==> src/rtl/emmc_traffic_gen_pkg.sv <==
// emmc_tg_p: shared types and LFSR tap table for the eMMC traffic generator.
package emmc_tg_p;

   typedef enum logic [1:0] {PM_ALT, PM_INCR, PM_LFSR, PM_CONST} pattern_mode_e;

   typedef enum logic [2:0] {
      ST_IDLE, ST_WR_START, ST_WR_DATA, ST_GUARD, ST_RD_START, ST_RD_DATA, ST_DONE
   } tg_state_e;

   // Maximal-length Fibonacci tap masks; bit n-1 is the x^n term.
   function automatic logic [63:0] lfsr_taps(input int width);
      case (width)
         8:       return 64'hB8;
         16:      return 64'hB400;
         32:      return 64'h8020_0003;
         64:      return 64'hD800_0000_0000_0000;
         default: return 64'h3 << (width - 2);
      endcase
   endfunction

endpackage

==> src/rtl/emmc_traffic_gen_pattern_gen.sv <==
// emmc_pattern_gen: seeded word generator; the write source and read checker use
// identical instances, so their sequences match by construction.
module emmc_pattern_gen
   import emmc_tg_p::*;
#(
   parameter int          DATA_W = 16,
   parameter logic [63:0] SEED   = 64'h5555
) (
   input  logic              clk_core,
   input  logic              rst_manual,
   input  logic              load_i,
   input  logic              adv_i,
   input  pattern_mode_e     mode_i,
   output logic [DATA_W-1:0] word_o
);

   localparam logic [DATA_W-1:0] SEED_W = SEED[DATA_W-1:0];
   localparam logic [63:0]       TAPS64 = lfsr_taps(DATA_W);
   localparam logic [DATA_W-1:0] TAPS   = TAPS64[DATA_W-1:0];

   logic [DATA_W-1:0] word_q, word_d, next_w;

   always_comb begin
      next_w = mode_i == PM_ALT  ? ~word_q :
               mode_i == PM_INCR ? word_q + DATA_W'(1) :
               mode_i == PM_LFSR ? {word_q[DATA_W-2:0], ^(word_q & TAPS)} : word_q;
      // An all-zero LFSR state would lock up, so the seed is forced to 1.
      word_d = load_i ? ((mode_i == PM_LFSR && SEED_W == '0) ? DATA_W'(1) : SEED_W) :
               adv_i  ? next_w : word_q;
   end

   always_ff @(posedge clk_core or posedge rst_manual)
      if (rst_manual) word_q <= SEED_W;
      else            word_q <= word_d;

   assign word_o = word_q;

endmodule

==> src/rtl/emmc_traffic_gen.sv <==
// emmc_traffic_gen: writes blk_cnt blocks of a pattern to emmc_sm, reads them back
// and checks every word, reporting pass/fail, error count, first error and timeout.
module emmc_traffic_gen
   import emmc_tg_p::*;
#(
   parameter int          DATA_W      = 16,
   parameter int          BLK_BYTES   = 512,
   parameter int          BLK_W       = 16,
   parameter logic [63:0] SEED        = 64'h5555,
   parameter int          GUARD_CYC   = 1024,
   parameter int          TIMEOUT_CYC = 2**20,
   parameter int          ERR_W       = 16,
   localparam int         WPB         = BLK_BYTES * 8 / DATA_W,
   localparam int         WC_W        = BLK_W + $clog2(WPB)
) (
   input  logic              clk_core,
   input  logic              rst_manual,
   input  logic              run_i,
   input  logic              abort_i,
   input  logic [1:0]        mode_i,
   input  logic [BLK_W-1:0]  blk_cnt_i,
   output logic              sm_we_o,
   output logic              sm_start_o,
   output logic [BLK_W-1:0]  sm_blk_cnt_o,
   output logic [DATA_W-1:0] sm_dat_o,
   input  logic              sm_ready_i,
   input  logic [DATA_W-1:0] sm_dat_i,
   input  logic              sm_dvalid_i,
   output logic              busy_o,
   output logic              done_o,
   output logic              pass_o,
   output logic              timeout_o,
   output logic [ERR_W-1:0]  err_cnt_o,
   output logic [WC_W-1:0]   first_err_o
);

   localparam int WD_W = $clog2(TIMEOUT_CYC + 1);
   localparam int GD_W = $clog2(GUARD_CYC + 1);

   tg_state_e         state_q, state_d;
   pattern_mode_e     mode_q, mode_d, gen_mode;
   logic [BLK_W-1:0]  blk_q, blk_d;
   logic [WC_W-1:0]   wcnt_q, wcnt_d, first_err_q, first_err_d, total;
   logic [WD_W-1:0]   wd_q, wd_d;
   logic [GD_W-1:0]   gd_q, gd_d;
   logic [ERR_W-1:0]  err_q, err_d;
   logic              tout_q, tout_d;
   logic              load, start, wr_adv, rd_adv, last, xfer, expire, mism;
   logic [DATA_W-1:0] exp_w;

   always_comb begin
      total    = WC_W'(blk_q) * WC_W'(WPB);
      load     = (state_q == ST_IDLE || state_q == ST_DONE) && run_i && !abort_i;
      start    = state_q == ST_WR_START || state_q == ST_RD_START;
      wr_adv   = state_q == ST_WR_DATA && sm_ready_i;
      rd_adv   = state_q == ST_RD_DATA && sm_dvalid_i;
      xfer     = state_q == ST_WR_DATA || state_q == ST_RD_DATA;
      last     = wcnt_q == total - WC_W'(1);
      // A word accepted in the expiry cycle counts as progress, so the accept wins.
      expire   = xfer && !wr_adv && !rd_adv && wd_q == WD_W'(TIMEOUT_CYC - 1);
      mism     = rd_adv && sm_dat_i != exp_w;
      gen_mode = load ? pattern_mode_e'(mode_i) : mode_q;
      mode_d   = gen_mode;
      blk_d    = load ? blk_cnt_i : blk_q;
      wcnt_d   = start ? '0 : (wr_adv || rd_adv) ? wcnt_q + WC_W'(1) : wcnt_q;
      wd_d     = (start || wr_adv || rd_adv) ? '0 : xfer ? wd_q + WD_W'(1) : wd_q;
      gd_d     = state_q == ST_GUARD ? gd_q + GD_W'(1) : '0;
      err_d    = load ? '0 : (mism && !(&err_q)) ? err_q + ERR_W'(1) : err_q;
      first_err_d = load ? '0 : (mism && err_q == '0) ? wcnt_q : first_err_q;
      tout_d   = load ? 1'b0 : (expire && !abort_i) ? 1'b1 : tout_q;
      state_d  = state_q;
      if (abort_i) state_d = ST_IDLE;
      else
         case (state_q)
            ST_IDLE, ST_DONE: if (run_i) state_d = blk_cnt_i == '0 ? ST_DONE : ST_WR_START;
            ST_WR_START:      state_d = ST_WR_DATA;
            ST_WR_DATA:       state_d = (wr_adv && last) ? ST_GUARD : expire ? ST_DONE : state_q;
            ST_GUARD:         state_d = gd_q == GD_W'(GUARD_CYC - 1) ? ST_RD_START : state_q;
            ST_RD_START:      state_d = ST_RD_DATA;
            ST_RD_DATA:       state_d = ((rd_adv && last) || expire) ? ST_DONE : state_q;
            default:          state_d = ST_IDLE;
         endcase
   end

   always_ff @(posedge clk_core or posedge rst_manual)
      if (rst_manual) begin
         state_q     <= ST_IDLE;
         mode_q      <= PM_ALT;
         blk_q       <= '0;
         wcnt_q      <= '0;
         wd_q        <= '0;
         gd_q        <= '0;
         err_q       <= '0;
         first_err_q <= '0;
         tout_q      <= 1'b0;
      end else begin
         state_q     <= state_d;
         mode_q      <= mode_d;
         blk_q       <= blk_d;
         wcnt_q      <= wcnt_d;
         wd_q        <= wd_d;
         gd_q        <= gd_d;
         err_q       <= err_d;
         first_err_q <= first_err_d;
         tout_q      <= tout_d;
      end

   emmc_pattern_gen #(.DATA_W(DATA_W), .SEED(SEED)) u_wr_gen (
      .clk_core(clk_core), .rst_manual(rst_manual), .load_i(load), .adv_i(wr_adv),
      .mode_i(gen_mode), .word_o(sm_dat_o)
   );

   emmc_pattern_gen #(.DATA_W(DATA_W), .SEED(SEED)) u_rd_gen (
      .clk_core(clk_core), .rst_manual(rst_manual), .load_i(load), .adv_i(rd_adv),
      .mode_i(gen_mode), .word_o(exp_w)
   );

   assign sm_start_o   = start && !abort_i;
   assign sm_we_o      = (state_q == ST_WR_START || state_q == ST_WR_DATA) && !abort_i;
   assign sm_blk_cnt_o = blk_q;
   assign busy_o       = !(state_q == ST_IDLE || state_q == ST_DONE);
   assign done_o       = state_q == ST_DONE;
   assign pass_o       = done_o && err_q == '0 && !tout_q;
   assign timeout_o    = tout_q;
   assign err_cnt_o    = err_q;
   assign first_err_o  = first_err_q;

endmodule

==> config.mk <==
export PLATFORM = ihp-sg13g2
export DESIGN_NAME = emmc_traffic_gen
export DESIGN_NICKNAME = d
export VERILOG_FILES = /design/src/rtl/emmc_traffic_gen_pkg.sv /design/src/rtl/emmc_traffic_gen_pattern_gen.sv /design/src/rtl/emmc_traffic_gen.sv
export SDC_FILE = /design/constraint.sdc
export NUM_CORES = 1
export LEC_CHECK = 0
export BUFFER_PORTS_ARGS = -buffer_cell sg13g2_buf_1
export CAP_MARGIN = 30
export CORE_ASPECT_RATIO = 0.7
export CORE_MARGIN = 20
export CORE_UTILIZATION = 63
export DETAILED_ROUTE_END_ITERATION = 6
export PLACE_DENSITY_LB_ADDON = 0.05
export SETUP_SLACK_MARGIN = 0.4
export SLEW_MARGIN = 20
export SYNTH_ARGS = -nofsm -noshare
export SYNTH_HDL_FRONTEND = slang
export SYNTH_SLANG_ARGS = --single-unit
==> constraint.sdc <==
create_clock -name clk_core -period 4.9 [get_ports clk_core]
set_clock_uncertainty 0.1 [all_clocks]
set_input_delay 0.49 -clock clk_core [delete_from_list [all_inputs] [get_ports clk_core]]
set_output_delay 0.49 -clock clk_core [all_outputs]
set_load 0.02 [all_outputs]
* Word level (Yosys, flattened, before mapping)
Index checks and enable logic that the tools add are counted. Widths: inputs -> output; s select.
Storage, ports and cells: register bits after elaboration 150, latch bits 0, memory bits (writable) 0, memory bits (read-only) 0, bits of input ports 40, output and inout bits 78, word-level logic and storage cells 116, memories kept 0
Cells by class: $add $sub $neg 7, multiply operators 0, divide/modulo/power cells 0, order comparisons 0, equal/unequal tests 16, shifts and indexed selects 0, muxes and demuxes 30, bitwise operators 2, reductions and logical operators 50
Operator list (number):
- $mux 16 | 12
- $mux 24 | 4
- $add 16x1->16 const B | 3
- $mux 21 | 2
- $logic_not 16->1 | 2
- $not 16->16 | 2
- $reduce_xor 16->1 | 2
- $add 24x1->24 const B | 1
- $eq 24x24->1 | 1
- $sub 24x1->24 const B | 1
- $add 21x1->21 const B | 1
- $eq 21x20->1 const B | 1
- $mux 3 | 7
- $pmux 3 s6 | 1
- $logic_and 1x1->1 | 17
- $ne 16x16->1 | 1
- $reduce_and 16->1 | 1
- $reduce_bool 2->1 | 7
- $add 11x1->11 const B | 1
- $eq 11x10->1 const B | 1
- $mux 11 | 1
- $eq 3x3->1 const B | 3
- $logic_or 1x1->1 | 8
- $eq 3x2->1 const B | 2
- 15 further kinds | 23

* Depth between registers and ports, before layout
Gate-level depths: netlist of run 1.
depth after elaboration 11, depth in mapped cells 15, depth with buffers taken out 10

* Cells and area by module
Synthesis of run 1 repeated with hierarchy kept, for this count alone.
Second synthesis, totals: cell total of the unflattened synthesis 1078, area total of the unflattened synthesis 16537.4 um^2
Modules (own cells, without submodules):
- emmc_traffic_gen | instances 1, cells an instance 704, area each 11842.3 um^2, sequential area each 5780.7 um^2
- emmc_pattern_gen | instances 2, cells an instance 187, area each 2347.5 um^2, sequential area each 783.8 um^2

* Least setup slack after synthesis of run 1
OpenSTA, ideal clock, no wires.
kind input -> register, start input port abort_i, end register u_rd_gen.word_q[15] (netlist: u_rd_gen.word_o[15]), setup time 0.138 ns, arrival time 1.674 ns, required time 4.662 ns, slack 2.987 ns, stages 13, path buffers 4, path through buf_1 > nand2b_1 > nor4_1 > buf_2 > and2_1 > a21oi_1 > buf_2 > inv_4 > or2_1 > buf_4 > o21ai_1 > and4_1 > nor4_1
On the way: word-level cells in the longest chain between the ends 8, elaborated cells on any way between the ends 13, those cells by class 2 x eq/ne; 5 x mux; 6 x reduce/logical
RTL lines:
- start, declared | RTL line emmc_traffic_gen.sv:19 | input logic abort_i,
- $logic_not 1->1 (*) | RTL line emmc_traffic_gen.sv:53 | load = (state_q == ST_IDLE || state_q == ST_DONE) && run_i && !abort_i;
- $logic_and 1x1->1 (*) | RTL line emmc_traffic_gen.sv:53
- $mux 2 | RTL line emmc_traffic_gen.sv:62 | gen_mode = load ? pattern_mode_e'(mode_i) : mode_q;
- $eq 2x1->1 | RTL line emmc_traffic_gen_pattern_gen.sv:25 | mode_i == PM_INCR ? word_q + DATA_W'(1) :
- $mux 16 | RTL line emmc_traffic_gen_pattern_gen.sv:25
- $mux 16 | RTL line emmc_traffic_gen_pattern_gen.sv:24 | next_w = mode_i == PM_ALT ? ~word_q :
- $mux 16 | RTL line emmc_traffic_gen_pattern_gen.sv:29 | adv_i ? next_w : word_q;
- $mux 16 | RTL line emmc_traffic_gen_pattern_gen.sv:28 | word_d = load_i ? ((mode_i == PM_LFSR && SEED_W == '0) ? DATA_W'(1) : SEED_W) :
- end signal, assigned | RTL line emmc_traffic_gen_pattern_gen.sv:34 | else word_q <= word_d;
- end, declared | RTL line emmc_traffic_gen_pattern_gen.sv:21 | logic [DATA_W-1:0] word_q, word_d, next_w;
Every way passes the cells marked *; elsewhere a longest branch is shown, timed or not. The select of a mux whose other input is x is not followed. A chain may end at the register's enable or synchronous reset.

* Worst setup path in the final report of run 1
start register state_q[0], end register wcnt_q[23]
On the way: word-level cells in the longest chain between the ends 4, elaborated cells on any way between the ends 10, those cells by class 4 x eq/ne; 1 x mux; 5 x reduce/logical
RTL lines:
- start, declared | RTL line emmc_traffic_gen.sv:40 | tg_state_e state_q, state_d;
- start signal, assigned | RTL line emmc_traffic_gen.sv:97 | state_q <= state_d;
- $eq 3x2->1 or $eq 3x3->1 (tied branches) | RTL line emmc_traffic_gen.sv:55, emmc_traffic_gen.sv:56
- $logic_and 1x1->1 (on tied branches) | RTL line emmc_traffic_gen.sv:55, emmc_traffic_gen.sv:56
- $logic_or 1x1->1 | RTL line emmc_traffic_gen.sv:65 | wcnt_d = start ? '0 : (wr_adv || rd_adv) ? wcnt_q + WC_W'(1) : wcnt_q;
- $reduce_bool 2->1 (no line)
- end signal, assigned | RTL line emmc_traffic_gen.sv:100 | wcnt_q <= wcnt_d;
- end, declared | RTL line emmc_traffic_gen.sv:43 | logic [WC_W-1:0] wcnt_q, wcnt_d, first_err_q, first_err_d, total;
Parallel ways exist; a longest one is shown, timed or not.

==> results of run 1 <==
## final timing paths
| path | start | endpoint | slack, ns | cells after the start |
|---|---|---|---|---|
| max in group asynchronous | rst_manual | wd_q[15] | 2.97 | 7 |
| min in group asynchronous | rst_manual | u_wr_gen.word_o[5] | 0.44 | 2 |
| max reg2reg | state_q[0] | wcnt_q[23] | 2.68 | 9 |
| max | state_q[0] | wcnt_q[23] | 2.68 | 9 |
| min reg2reg | first_err_o[13] | first_err_o[13] | 0.19 | 2 |
| min | first_err_o[13] | first_err_o[13] | 0.19 | 2 |
## flip-flops by register name, indices dropped and copies added (netlist names)
signal	cells
timeout_o	1
first_err_o	24
gd_q	11
u_rd_gen.word_o	16
wcnt_q	24
u_wr_gen.word_o	16
sm_blk_cnt_o	16
state_q	3
mode_q	2
err_cnt_o	16
wd_q	21
## power by group through the flow
stage / Sequential [mW] / Combinational, mW / Clock (mW)
3_5_place_dp: 2.17 / 1.13 / 0
5_1_grt: 2.18 / 1.27 / 1.47
2_1_floorplan: 2.10 / 0.919 / 0
4_1_cts: 2.15 / 1.14 / 1.41
6_report: 2.16 / 1.15 / 1.40
3_3_place_gp: 2.16 / 1.11 / 0
## tightest hold or removal path: cells and delay by family, from the launching register on
family	cells	cell delay, ns
compound gates	1	0.05
flops	1	0.17
simple gates	1	0.04
## per-stage QoR
step | cells | hold slack [ns] | power [mW] | area [µm²] | util [%]
finish | 1194 | 0.1911 | 4.713 | 18030 | 73.99
global placement | 1135 | 0.1804 | 3.271 | 16470 | 67.59
floorplan | 1033 | 0.1698 | 3.020 | 15890 | -
detailed placement | 1135 | 0.1856 | 3.294 | 16470 | 67.59
CTS | 1194 | 0.1772 | 4.704 | 18030 | 73.99
global route | 1194 | 0.2007 | 4.925 | 18030 | 73.99
## logic make-up (layout without fill, tap and decap cells)
group           after synthesis  count (layout)  share of synthesized area (%)
simple gates                438             438                          24.40
compound gates              194             194                          11.75
flops                       150             150                          46.25
buf+inv                     138             299                          6.806
xor+xnor                     93              93                          8.496
mux                          20              20                          2.295
## cell usage in the layout (no fill, tap or decap), types with 24 or more instances in the layout
master    netlist  final
a21oi_1        50     50
xnor2_1        50     50
nand2_1       117    117
buf_1          73    193
inv_1          45     55
nor3_1         24     24
o21ai_1       111    111
xor2_1         43     43
nor2_1        108    108
buf_8           1     33
dfrbpq_1      150    150
nand4_1        25     25
nand3_1        44     44
## area by class of cell
type                    count  share of cell area [%]
multi-input cells         745                   41.37
clock buffers              49                   8.343
clock inverters            10                  0.3019
repair buffers            193                   7.769
inverters                  47                   1.459
flip-flops and latches    150                   40.76
## routing by layer
| metal | track usage [%] | vias up | routed length [µm] |
|---|---|---|---|
| Metal1 | - | 3931 | - |
| Metal2 | 24.56 | 3553 | 15860 |
| Metal3 | 19.14 | 182 | 15480 |
| Metal4 | 0.1510 | 8 | 866 |
| Metal5 | 0 | - | 34 |
==> implementation parameters, run 1 <==
Parameter                              Value

Die
  Number of tap instances    0
  Floorplan die width    229.8 µm
  Row count    34
  DIE HEIGHT    172.9 µm
  Number of top-level pins    118
  Core Area    24370 µm²
  Die area    39730 µm²
  Starting Density    65.20%

Worst setup path
  Category of the worst setup path launch point    flip-flop
  CP required    5.04 ns
  Family of cells with the greatest summed delay on the critical path    simple AND/OR/NAND/NOR gates
  Critical Path, Cell by Cell    buf_1, nor2b_1, a22oi_1, nor4_2, nand4_1, nor2_1, nand3_1, xor2_1, nor2_1
  Setup CP Type    reg -> reg
  Cell with the largest stage delay on the worst path    nor4_2
  Top fanout value on the critical path    8
  WP data arrival    2.36 ns
  Type of element capturing the critical path    flip-flop
  Cell repeated most along the worst path    nor2_1
  Stage delay of the slowest cell on the critical path    0.32 ns
  Count of buffering cells on the critical path with inverters included    1

Status
  Failing checks    fanout limit
  Run status    finished with violations

Layout
  Area used by sequential logic in the layout    7348 µm²
  Diode count    0
  Share of final-layout standard cells stronger than drive strength 1    5.444%
  Area of the multi-input gates    7459 µm²
  Fill count    1107
  Synthesis-to-finish area growth    13.47%
  Number of nets in the finished design    1226

Place
  Count of port buffers added during placement    117
  Detailed Place HPWL    24460 µm
  Worst setup slack before clock tree synthesis    2.552 ns
  Routability cong.    0.5051

Synth
  Top-count cell post-synth    dfrbpq_1
  Leading cell types by total area after synthesis    dfrbpq_1, o21ai_1, nand2_1
  Post-synth top area cell    dfrbpq_1
  Synthesized netlist net count    1073
  Average cell area after synthesis    15.38 µm²
  Yosys warns    1
  Synth top cells by count    dfrbpq_1, nand2_1, o21ai_1
  Total standard cell area after synthesis    15890 µm²
  Sequential cell area fraction in the yosys report    46.25%
  Area share of the leading cell type in the synthesized netlist    46.25%
  Flops & latches, synth    150
  Unique cell type count in the Yosys netlist    37
  Prevailing post-synth register cell    dfrbpq_1
  Gate count after technology mapping    1033

Clock tree
  CTS Buf Count    49
  Number of hold buffers added after cts    0
  Root cell of the clock tree    buf_8
  Number of buffers between clock root and the deepest sink    3
  Total number of clock tree sinks    150
  Gates resized, CTS repair    0
  Worst-Skew Late Latency    0.37 ns
  Clock slew seen by the registers of the worst setup and hold paths    0.03 ns
  Number of buffers added for setup after CTS    0
  Number of H-tree branching levels    5
  TritonCTS clock tree    done

Timing
  Final setup fails    0
  Post-route worst setup slack    2.678 ns
  Top achievable clock speed    450.1 MHz
  Headroom to the max-slew limit    83.47%
  Total negative slack for setup checks    0 ns
  Fin. Hold Viols    0
  Max-fanout violation count    1
  Slew at the pin closest to its max-slew limit    0.4145 ns
  Final worst path period share    45.34%
  Final number of max-transition violations    0
  Setup repair after global routing missed its margin    no
  Final critical path time including I/O delays and setup    2.222 ns

Power and ir drop
  Total power divided by cell area    261.4 nW/µm²
  Leakage Power    500.6 nW
  Clock network fraction of design power    29.8%
  Net switching power    1.368 mW
  Cell-internal power    3.344 mW
  Peak supply drop    4.396 mV
  Combinational power share    24.4%
  Net switching fraction of the power    29.03%
  Relative contribution of sequential cells to total power    45.8%

Global route
  All-layer global routing usage    10.85%
  Remaining Overflow, GRT    0
  Antenna violations before repair    0
  Via count of the first global-routing pass    7831
  Global-route wire length before repair    51880 µm
  Maximum number of pins on one net before global-route repair    17

Detailed routing
  Starting DRC count in detailed routing    439
  # DRC    0
  Number of detailed-route iterations in the first pass    4
  Remaining number of nets flagged by the antenna check after routing    0
  Vias per cell    6.427
  Vias post-DR    7674
  Total Wirelength    32240 µm
  WL/cell    27.00 µm

Min path
  Type of the tightest min-delay check    reg -> reg

Flow run
  # Max-Cap Violations    0
(Power assumes the default switching activity.)
==> run 2: changes to the inputs <==
--- a/config.mk
+++ b/config.mk
@@ -9,7 +9,7 @@
 export CAP_MARGIN = 30
 export CORE_ASPECT_RATIO = 0.7
 export CORE_MARGIN = 20
-export CORE_UTILIZATION = 63
+export CORE_UTILIZATION = 53
 export DETAILED_ROUTE_END_ITERATION = 6
 export PLACE_DENSITY_LB_ADDON = 0.05
 export SETUP_SLACK_MARGIN = 0.4
==> constraint.sdc (replaced) <==
create_clock -name clk_core -period 2 [get_ports clk_core]
set_clock_uncertainty 0.1 [all_clocks]
set_input_delay 0.2 -clock clk_core [delete_from_list [all_inputs] [get_ports clk_core]]
set_output_delay 0.2 -clock clk_core [all_outputs]
set_load 0.02 [all_outputs]
==> run 2 against run 1 <==
The run still ends with fanout limit unresolved. Core utilization fell by 5.3 points. Sequential cell count is the same. Design area up 10%. Register-to-register slack got worse by 2.4 ns. Critical path depth up 3. Sequential share of layout area decreased by 3.3 points. Setup slack lost 2.4 ns. First-iteration DRC count shrank 11%. Count of clock-buffer cells in the layout up 1. Non-clock buffer count grew 144. Sequential power is 140% higher. Clock power increased by 150%.
==> implementation parameters, run 2 (synthesis gave the netlist of run 1 again) <==
Parameter                              Value

Status
  Run status    finished with violations (unchanged)
  Failing checks    fanout limit (unchanged)

Worst setup path
  Category of the worst setup path launch point    flip-flop (unchanged)
  Cell with the largest stage delay on the worst path    dfrbpq_2 (was nor4_2)
  CP required    2.14 ns (was 5.04 ns)
  Reg2reg path depth    12 (was 9)
  Type of element capturing the critical path    flip-flop (unchanged)
  Worst reg2reg startpoint    sm_blk_cnt_o[2] (was state_q[0])
  WP data arrival    1.90 ns (was 2.36 ns)
  Top fanout value on the critical path    4 (was 8)
  Internal reg-to-reg setup slack    0.23 ns (was 2.68 ns)
  Stage delay of the slowest cell on the critical path    0.19 ns (was 0.32 ns)
  Setup CP Type    reg -> reg (unchanged)
  Critical Path, Cell by Cell    nor4_2, buf_2, nand4_1, buf_2, buf_1, and2_1, nor4_2, a21oi_2, a21o_2, buf_1, a22oi_1, a21oi_1 (was buf_1, nor2b_1, a22oi_1, nor4_2, nand4_1, nor2_1, nand3_1, xor2_1, nor2_1)
  Worst flop-to-flop path endpoint    state_q[1] (was wcnt_q[23])

Timing
  Slew at the pin closest to its max-slew limit    0.2993 ns (was 0.4145 ns)
  Total negative slack for setup checks    0 ns (unchanged)
  Headroom to the max-slew limit    88.06% (was 83.47%)
  Fin. Hold Viols    0 (unchanged)
  Final number of max-transition violations    0 (unchanged)
  Post-route worst setup slack    0.2343 ns (was 2.678 ns)
  Setup repair after global routing missed its margin    yes (was no)
  Final critical path time including I/O delays and setup    1.766 ns (was 2.222 ns)
  Max-fanout violation count    1 (unchanged)
  Top achievable clock speed    566.3 MHz (was 450.1 MHz)
  Final setup fails    0 (unchanged)
  Final worst path period share    88.29% (was 45.34%)

Power and ir drop
  Clock network fraction of design power    28.6% (was 29.8%)
  Total power divided by cell area    608.7 nW/µm² (was 261.4 nW/µm²)
  Net switching fraction of the power    28.92% (was 29.03%)
  Cell-internal power    8.581 mW (was 3.344 mW)
  Post-layout power    12.07 mW (was 4.713 mW)
  Leakage Power    692.0 nW (was 500.6 nW)
  Net switching power    3.491 mW (was 1.368 mW)
  Combinational power share    27.7% (was 24.4%)
  Peak supply drop    11.78 mV (was 4.396 mV)
  Relative contribution of sequential cells to total power    43.7% (was 45.8%)

Place
  Count of port buffers added during placement    117 (unchanged)
  Worst setup slack before clock tree synthesis    0.1240 ns (was 2.552 ns)
  Routability cong.    0.5111 (was 0.5051)
  Inst Count DP    1159 (was 1135)
  Detailed Place HPWL    24870 µm (was 24460 µm)

Clock tree
  Clock slew seen by the registers of the worst setup and hold paths    0.03 ns (about the same)
  Total number of clock tree sinks    150 (unchanged)
  CTS Buf Count    49 (unchanged)
  TritonCTS clock tree    done (unchanged)
  Root cell of the clock tree    buf_8 (unchanged)
  Number of buffers between clock root and the deepest sink    3 (unchanged)
  Worst-Skew Late Latency    0.38 ns (was 0.37 ns)
  Number of H-tree branching levels    5 (unchanged)

Die
  Number of top-level pins    118 (unchanged)
  Die area    45650 µm² (was 39730 µm²)
  Floorplan die width    246.9 µm (was 229.8 µm)
  Starting Density    55.04% (was 65.20%)
  DIE HEIGHT    184.9 µm (was 172.9 µm)
  Number of tap instances    0 (unchanged)
  Row count    37 (was 34)
  Core Area    28870 µm² (was 24370 µm²)

Detailed routing
  Vias post-DR    7951 (was 7674)
  # DRC    0 (unchanged)
  Number of detailed-route iterations in the first pass    4 (unchanged)
  Total Wirelength    34510 µm (was 32240 µm)
  Highest metal used    Metal4 (was Metal5)
  Starting DRC count in detailed routing    390 (was 439)
  Routed wl Metal3    16430 µm (was 15480 µm)
  Metal4 Wirelength    477 µm (was 866 µm)
  Remaining number of nets flagged by the antenna check after routing    0 (unchanged)
  Vias per cell    5.938 (was 6.427)
  Wire length on Metal2    17600 µm (was 15860 µm)
  WL/cell    25.77 µm (was 27.00 µm)

Layout
  Layout Cells excl Fill    1339 (was 1194)
  Synthesis-to-finish area growth    24.83% (was 13.47%)
  Share of final-layout standard cells stronger than drive strength 1    15.61% (was 5.444%)
  Commonest cells after routing, fill and taps aside    buf_1, nand2_1, o21ai_1, dfrbpq_1, nor2_1 (was buf_1, dfrbpq_1, nand2_1)
  Diode count    0 (unchanged)
  Number of nets in the finished design    1370 (was 1226)
  Most common cell after layout, fill and taps aside    buf_1 (unchanged)

Global route
  Global-route wire length before repair    52780 µm (was 51880 µm)
  Maximum number of pins on one net before global-route repair    17 (unchanged)
  Antenna violations before repair    0 (unchanged)
  All-layer global routing usage    9.757% (was 10.85%)
  Via count of the first global-routing pass    8068 (was 7831)
  Remaining Overflow, GRT    0 (unchanged)

Min path
  Worst-case hold path end point    state_q[2] (was first_err_o[13])
  Startpoint of the most critical hold path    abort_i (was first_err_o[13])
  Count of cells along the worst hold path    3 (was 2)
  Type of the tightest min-delay check    in -> reg (was reg -> reg)

Flow run
  # Max-Cap Violations    0 (unchanged)
[run 2: changes by cell type in the layout (fill, tap and decap cells not counted), moves of 7 or more]
| cell | before | now |
|---|---|---|
| nor2_2 | 0 | 11 |
| nor2_1 | 108 | 97 |
| nor4_2 | 5 | 15 |
| dfrbpq_2 | 0 | 39 |
| dlygate4sd3_1 | 0 | 17 |
| buf_4 | 0 | 11 |
| nor3_2 | 0 | 7 |
| buf_2 | 0 | 35 |
| buf_1 | 193 | 269 |
| dfrbpq_1 | 150 | 111 |
| nor3_1 | 24 | 17 |
| nor4_1 | 23 | 13 |
[run 2: area by class of cell]
cell class / count / area [µm²]
multi-input combinational: 745 / 7731
fill: 1404 / 9034
inverter: 47 / 275.8
clock buffer: 50 / 1511
sequential: 150 / 7419
clock inverter: 10 / 54.43
timing repair buffer: 337 / 2841
[run 2: power groups by stage]
stage | sequential [mW] | combinational [mW] | clock (mW)
after floorplan | 5.13 | 2.32 | 0
after global placement | 5.29 | 2.81 | 0
after detailed placement | 5.29 | 2.82 | 0
after CTS | 5.25 | 2.99 | 3.47
after global routing | 5.33 | 3.67 | 3.64
final | 5.28 | 3.35 | 3.45
[run 2: what timing repair did]
action                     4_1_cts  5_1_grt
setup endpoints to repair      102      107
gates resized for setup         52       87
setup buffers                   36       67
hold endpoints to repair        17        0
pin swaps                       26       56
hold buffers                    17        0
[run 2: stage by stage]
stage / util [%] / instance area [µm²] / hold slack [ns]
5_1_grt: 68.71 / 19830 / 0.02847
6_report: 68.71 / 19830 / 0.02629
4_1_cts: 65.90 / 19020 / 0.006113
2_1_floorplan: - / 16000 / 0.1698
3_5_place_dp: 57.93 / 16720 / 0.1845
3_3_place_gp: 57.93 / 16720 / 0.1821
[run 2: worst max-delay path by stage]
| stage | from | end | slack (ns) | cells after the start |
|---|---|---|---|---|
| finish | sm_blk_cnt_o[2] | state_q[1] | 0.23 | 12 |
| global route | sm_blk_cnt_o[2] | state_q[1] | 0.09 | 10 |
| CTS | sm_blk_cnt_o[1] | state_q[1] | 0.25 | 11 |
| detailed placement | state_q[2] | u_wr_gen.word_o[6] | 0.12 | 9 |
| global placement | sm_blk_cnt_o[0] | state_q[1] | 0.17 | 9 |
| floorplan | sm_blk_cnt_o[0] | state_q[0] | 0.17 | 10 |
[run 2: worst max-delay path, delay by kind of cell, from the launching register on]
kind | cells | cell delay (ns)
simple gates | 4 | 0.50
buf+inv | 4 | 0.43
compound gates | 4 | 0.42
flops | 1 | 0.19
[run 2: layer usage]
| metal | vias to the layer above | global-route usage, % |
|---|---|---|
| Metal5 | - | 0 |
| Metal2 | 3633 | 22.24 |
| Metal1 | 4213 | - |
| Metal4 | 0 | 0 |
| Metal3 | 105 | 17.31 |
==> run 3: changes to the inputs <==
--- a/config.mk
+++ b/config.mk
@@ -5,11 +5,13 @@
 export SDC_FILE = /design/constraint.sdc
 export NUM_CORES = 1
 export LEC_CHECK = 0
+export ABC_AREA = 1
 export BUFFER_PORTS_ARGS = -buffer_cell sg13g2_buf_1
 export CAP_MARGIN = 30
 export CORE_ASPECT_RATIO = 0.7
 export CORE_MARGIN = 20
 export CORE_UTILIZATION = 53
+export CTS_CLUSTER_DIAMETER = 100
 export DETAILED_ROUTE_END_ITERATION = 6
 export PLACE_DENSITY_LB_ADDON = 0.05
 export SETUP_SLACK_MARGIN = 0.4
==> run 3 against run 2 <==
Largest power group unchanged. Maximum frequency is 26% lower. Setup slack worse by 0.62 ns. Global-route usage is 2.0 points higher. The run ends with fanout limit, setup timing unresolved.
==> implementation parameters, run 3 <==
Parameter                              Value

Synth
  Gate count after technology mapping    1042 (was 1033)
  Leading cell types by total area after synthesis    dfrbpq_1, nand2_1, o21ai_1 (was dfrbpq_1, o21ai_1, nand2_1)
  Synthesized netlist net count    1082 (was 1073)
  Yosys warns    1 (unchanged)
  Synth top cells by count    nand2_1, inv_1, dfrbpq_1 (was dfrbpq_1, nand2_1, o21ai_1)
  Total standard cell area after synthesis    14890 µm² (was 15890 µm²)
  Unique cell type count in the Yosys netlist    29 (was 37)
  Area share of the leading cell type in the synthesized netlist    49.35% (was 46.25%)
  Sequential cell area fraction in the yosys report    49.35% (was 46.25%)
  Average cell area after synthesis    14.29 µm² (was 15.38 µm²)
  Prevailing post-synth register cell    dfrbpq_1 (unchanged)
  Top-count cell post-synth    nand2_1 (was dfrbpq_1)
  Post-synth top area cell    dfrbpq_1 (unchanged)
  Flops & latches, synth    150 (unchanged)

Worst setup path
  Type of element capturing the critical path    flip-flop (unchanged)
  Top fanout value on the critical path    2 (was 4)
  Category of the worst setup path launch point    flip-flop (unchanged)
  Worst flop-to-flop path endpoint    wd_q[20] (was state_q[1])
  WP data arrival    2.53 ns (was 1.90 ns)
  Setup CP Type    reg -> reg (unchanged)
  Internal reg-to-reg setup slack    -0.39 ns (was 0.23 ns)
  Worst reg2reg startpoint    wd_q[0] (was sm_blk_cnt_o[2])
  CP required    2.14 ns (about the same)
  Reg2reg path depth    20 (was 12)

Power and ir drop
  Net switching power    4.482 mW (was 3.491 mW)
  Cell-internal power    9.430 mW (was 8.581 mW)
  Net switching fraction of the power    32.22% (was 28.92%)
  Combinational power share    36.3% (was 27.7%)
  Relative contribution of sequential cells to total power    38.4% (was 43.7%)
  Clock network fraction of design power    25.3% (was 28.6%)
  Peak supply drop    22.58 mV (was 11.78 mV)
  Total power divided by cell area    625.7 nW/µm² (was 608.7 nW/µm²)
  Leakage Power    512.1 nW (was 692.0 nW)

Timing
  Slew at the pin closest to its max-slew limit    0.3028 ns (was 0.2993 ns)
  Top achievable clock speed    418.4 MHz (was 566.3 MHz)
  Fin. Hold Viols    0 (unchanged)
  Final setup fails    12 (was 0)
  Final critical path time including I/O delays and setup    2.390 ns (was 1.766 ns)
  Max-fanout violation count    1 (unchanged)
  Post-route worst setup slack    -0.3902 ns (was 0.2343 ns)
  Final number of max-transition violations    0 (unchanged)
  Setup repair after global routing missed its margin    yes (unchanged)
  Headroom to the max-slew limit    87.92% (was 88.06%)
  Final worst path period share    119.5% (was 88.29%)

Layout
  Most common cell after layout, fill and taps aside    buf_1 (unchanged)
  Number of nets in the finished design    1671 (was 1370)
  Share of final-layout standard cells stronger than drive strength 1    28.52% (was 15.61%)
  Diode count    0 (unchanged)
  Layout Cells excl Fill    1641 (was 1339)
  Commonest cells after routing, fill and taps aside    buf_1, o21ai_1, dfrbpq_1 (was buf_1, nand2_1, o21ai_1, dfrbpq_1, nor2_1)
  Layout Cell Area excl Fill    22240 µm² (was 19830 µm²)
  Fill count    999 (was 1404)
  Synthesis-to-finish area growth    49.32% (was 24.83%)

Die
  DIE HEIGHT    180.2 µm (was 184.9 µm)
  Starting Density    54.67% (was 55.04%)
  Core Area    27240 µm² (was 28870 µm²)
  Number of tap instances    0 (unchanged)
  Row count    36 (was 37)
  Floorplan die width    240.3 µm (was 246.9 µm)
  Number of top-level pins    118 (unchanged)
  Die area    43320 µm² (was 45650 µm²)

Clock tree
  CTS Buf Count    49 (unchanged)
  Clock slew seen by the registers of the worst setup and hold paths    0.03 ns (about the same)
  Total number of clock tree sinks    150 (unchanged)
  Root cell of the clock tree    buf_8 (unchanged)
  Worst-Skew Late Latency    0.37 ns (was 0.38 ns)
  Number of buffers between clock root and the deepest sink    3 (unchanged)
  Number of H-tree branching levels    5 (unchanged)
  TritonCTS clock tree    done (unchanged)

Detailed routing
  Vias post-DR    9941 (was 7951)
  Number of detailed-route iterations in the first pass    4 (unchanged)
  Vias per cell    6.058 (was 5.938)
  Starting DRC count in detailed routing    743 (was 390)
  # DRC    0 (unchanged)
  Remaining number of nets flagged by the antenna check after routing    0 (unchanged)
  WL/cell    26.56 µm (was 25.77 µm)
  Total Wirelength    43590 µm (was 34510 µm)

Global route
  Global-route wire length before repair    60590 µm (was 52780 µm)
  Maximum number of pins on one net before global-route repair    17 (unchanged)
  Remaining Overflow, GRT    0 (unchanged)
  Antenna violations before repair    0 (unchanged)
  All-layer global routing usage    11.77% (was 9.757%)
  Via count of the first global-routing pass    9167 (was 8068)

Status
  Failing checks    fanout limit, setup timing (was fanout limit)
  Run status    finished with violations (unchanged)

Place
  Worst setup slack before clock tree synthesis    -0.05307 ns (was 0.1240 ns)
  Routability cong.    0.5343 (was 0.5111)
  Detailed Place HPWL    24810 µm (was 24870 µm)
  Placed Area    16480 µm² (was 16720 µm²)
  Count of port buffers added during placement    117 (unchanged)
  Inst Count DP    1221 (was 1159)

Flow run
  # Max-Cap Violations    0 (unchanged)

Min path
  Count of cells along the worst hold path    4 (was 3)
  Type of the tightest min-delay check    in -> reg (unchanged)
  Worst-case hold path end point    mode_q[0] (was state_q[2])
  Startpoint of the most critical hold path    mode_i[0] (was abort_i)
## run 3: how the worst max path moves through the flow
stage | endpoint | start | depth (start not counted)
floorplan | state_q[1] | sm_blk_cnt_o[0] | 20
global placement | state_q[2] | wd_q[2] | 19
detailed placement | state_q[0] | wd_q[2] | 19
CTS | state_q[2] | sm_blk_cnt_o[1] | 20
global route | wd_q[20] | wd_q[1] | 20
finish | wd_q[20] | wd_q[0] | 20
## run 3: logic make-up after synthesis
family | count (synthesis) | synth area share [%]
compound gates | 182 | 11.52
xor+xnor | 47 | 4.582
buf+inv | 198 | 7.945
flops | 150 | 49.35
mux | 3 | 0.3655
simple gates | 462 | 26.23
## run 3: per-stage QoR
| stage | setup TNS, ns | total power [mW] | hold WS, ns | util (%) |
|---|---|---|---|---|
| 6_report | -2.792 | 13.91 | 0.1333 | 81.63 |
| 5_1_grt | -3.969 | 14.46 | 0.1541 | 81.63 |
| 4_1_cts | -0.05149 | 12.82 | 0.08739 | 75.91 |
| 3_5_place_dp | -0.1349 | 8.688 | 0.1582 | 60.49 |
| 3_3_place_gp | 0 | 8.655 | 0.1597 | 60.49 |
| 2_1_floorplan | 0 | 7.638 | 0.1456 | - |
## run 3: layout make-up
cell class | count | area [µm²] | share of cell area, %
Sequential cell | 150 | 7397 | 33.27
Multi-Input combinational cell | 694 | 7112 | 31.99
Timing Repair Buffer | 575 | 5086 | 22.87
Clock buffer | 51 | 1519 | 6.830
Inverter | 161 | 1067 | 4.798
Clock inverter | 10 | 54.43 | 0.2448
## run 3: per-layer routing
| layer | vias up | GRT usage (%) | routed length, µm |
|---|---|---|---|
| Metal3 | 627 | 18.92 | 18250 |
| Metal2 | 4582 | 28.37 | 21500 |
| Metal1 | 4730 | - | - |
| Metal5 | - | 0 | 2 |
| Metal4 | 2 | 0.8356 | 3845 |
## run 3: power by group through the flow
stage | combinational, mW | sequential, mW | clock, mW
3_3_place_gp | 3.32 | 5.33 | 0
2_1_floorplan | 2.31 | 5.33 | 0
3_5_place_dp | 3.35 | 5.34 | 0
5_1_grt | 5.42 | 5.39 | 3.66
6_report | 5.05 | 5.35 | 3.52
4_1_cts | 4.02 | 5.31 | 3.49
## run 3: critical path: stages, from the launching register on
cell	delay (ns)
dfrbpq_2	0.19
inv_4	0.03
nor3_2	0.11
nand3_1	0.10
nor2b_2	0.09
nand4_1	0.17
nor2_2	0.13
nand2_2	0.08
nor2_2	0.09
nand2_2	0.10
nor2_2	0.10
nand2_2	0.10
nor2_2	0.13
nand3_1	0.17
nor2_2	0.11
buf_1	0.09
buf_1	0.07
buf_2	0.07
xnor2_1	0.09
nand2_1	0.08
o21ai_1	0.04
## run 3: timing repair
item / in CTS / in global routing
pin swaps: 75 / 93
hold endpoints to repair: 17 / 0
setup endpoints to repair: 115 / 127
gates resized for setup: 116 / 238
hold buffers: 17 / 0
cloned: 0 / 0
setup buffers: 256 / 86
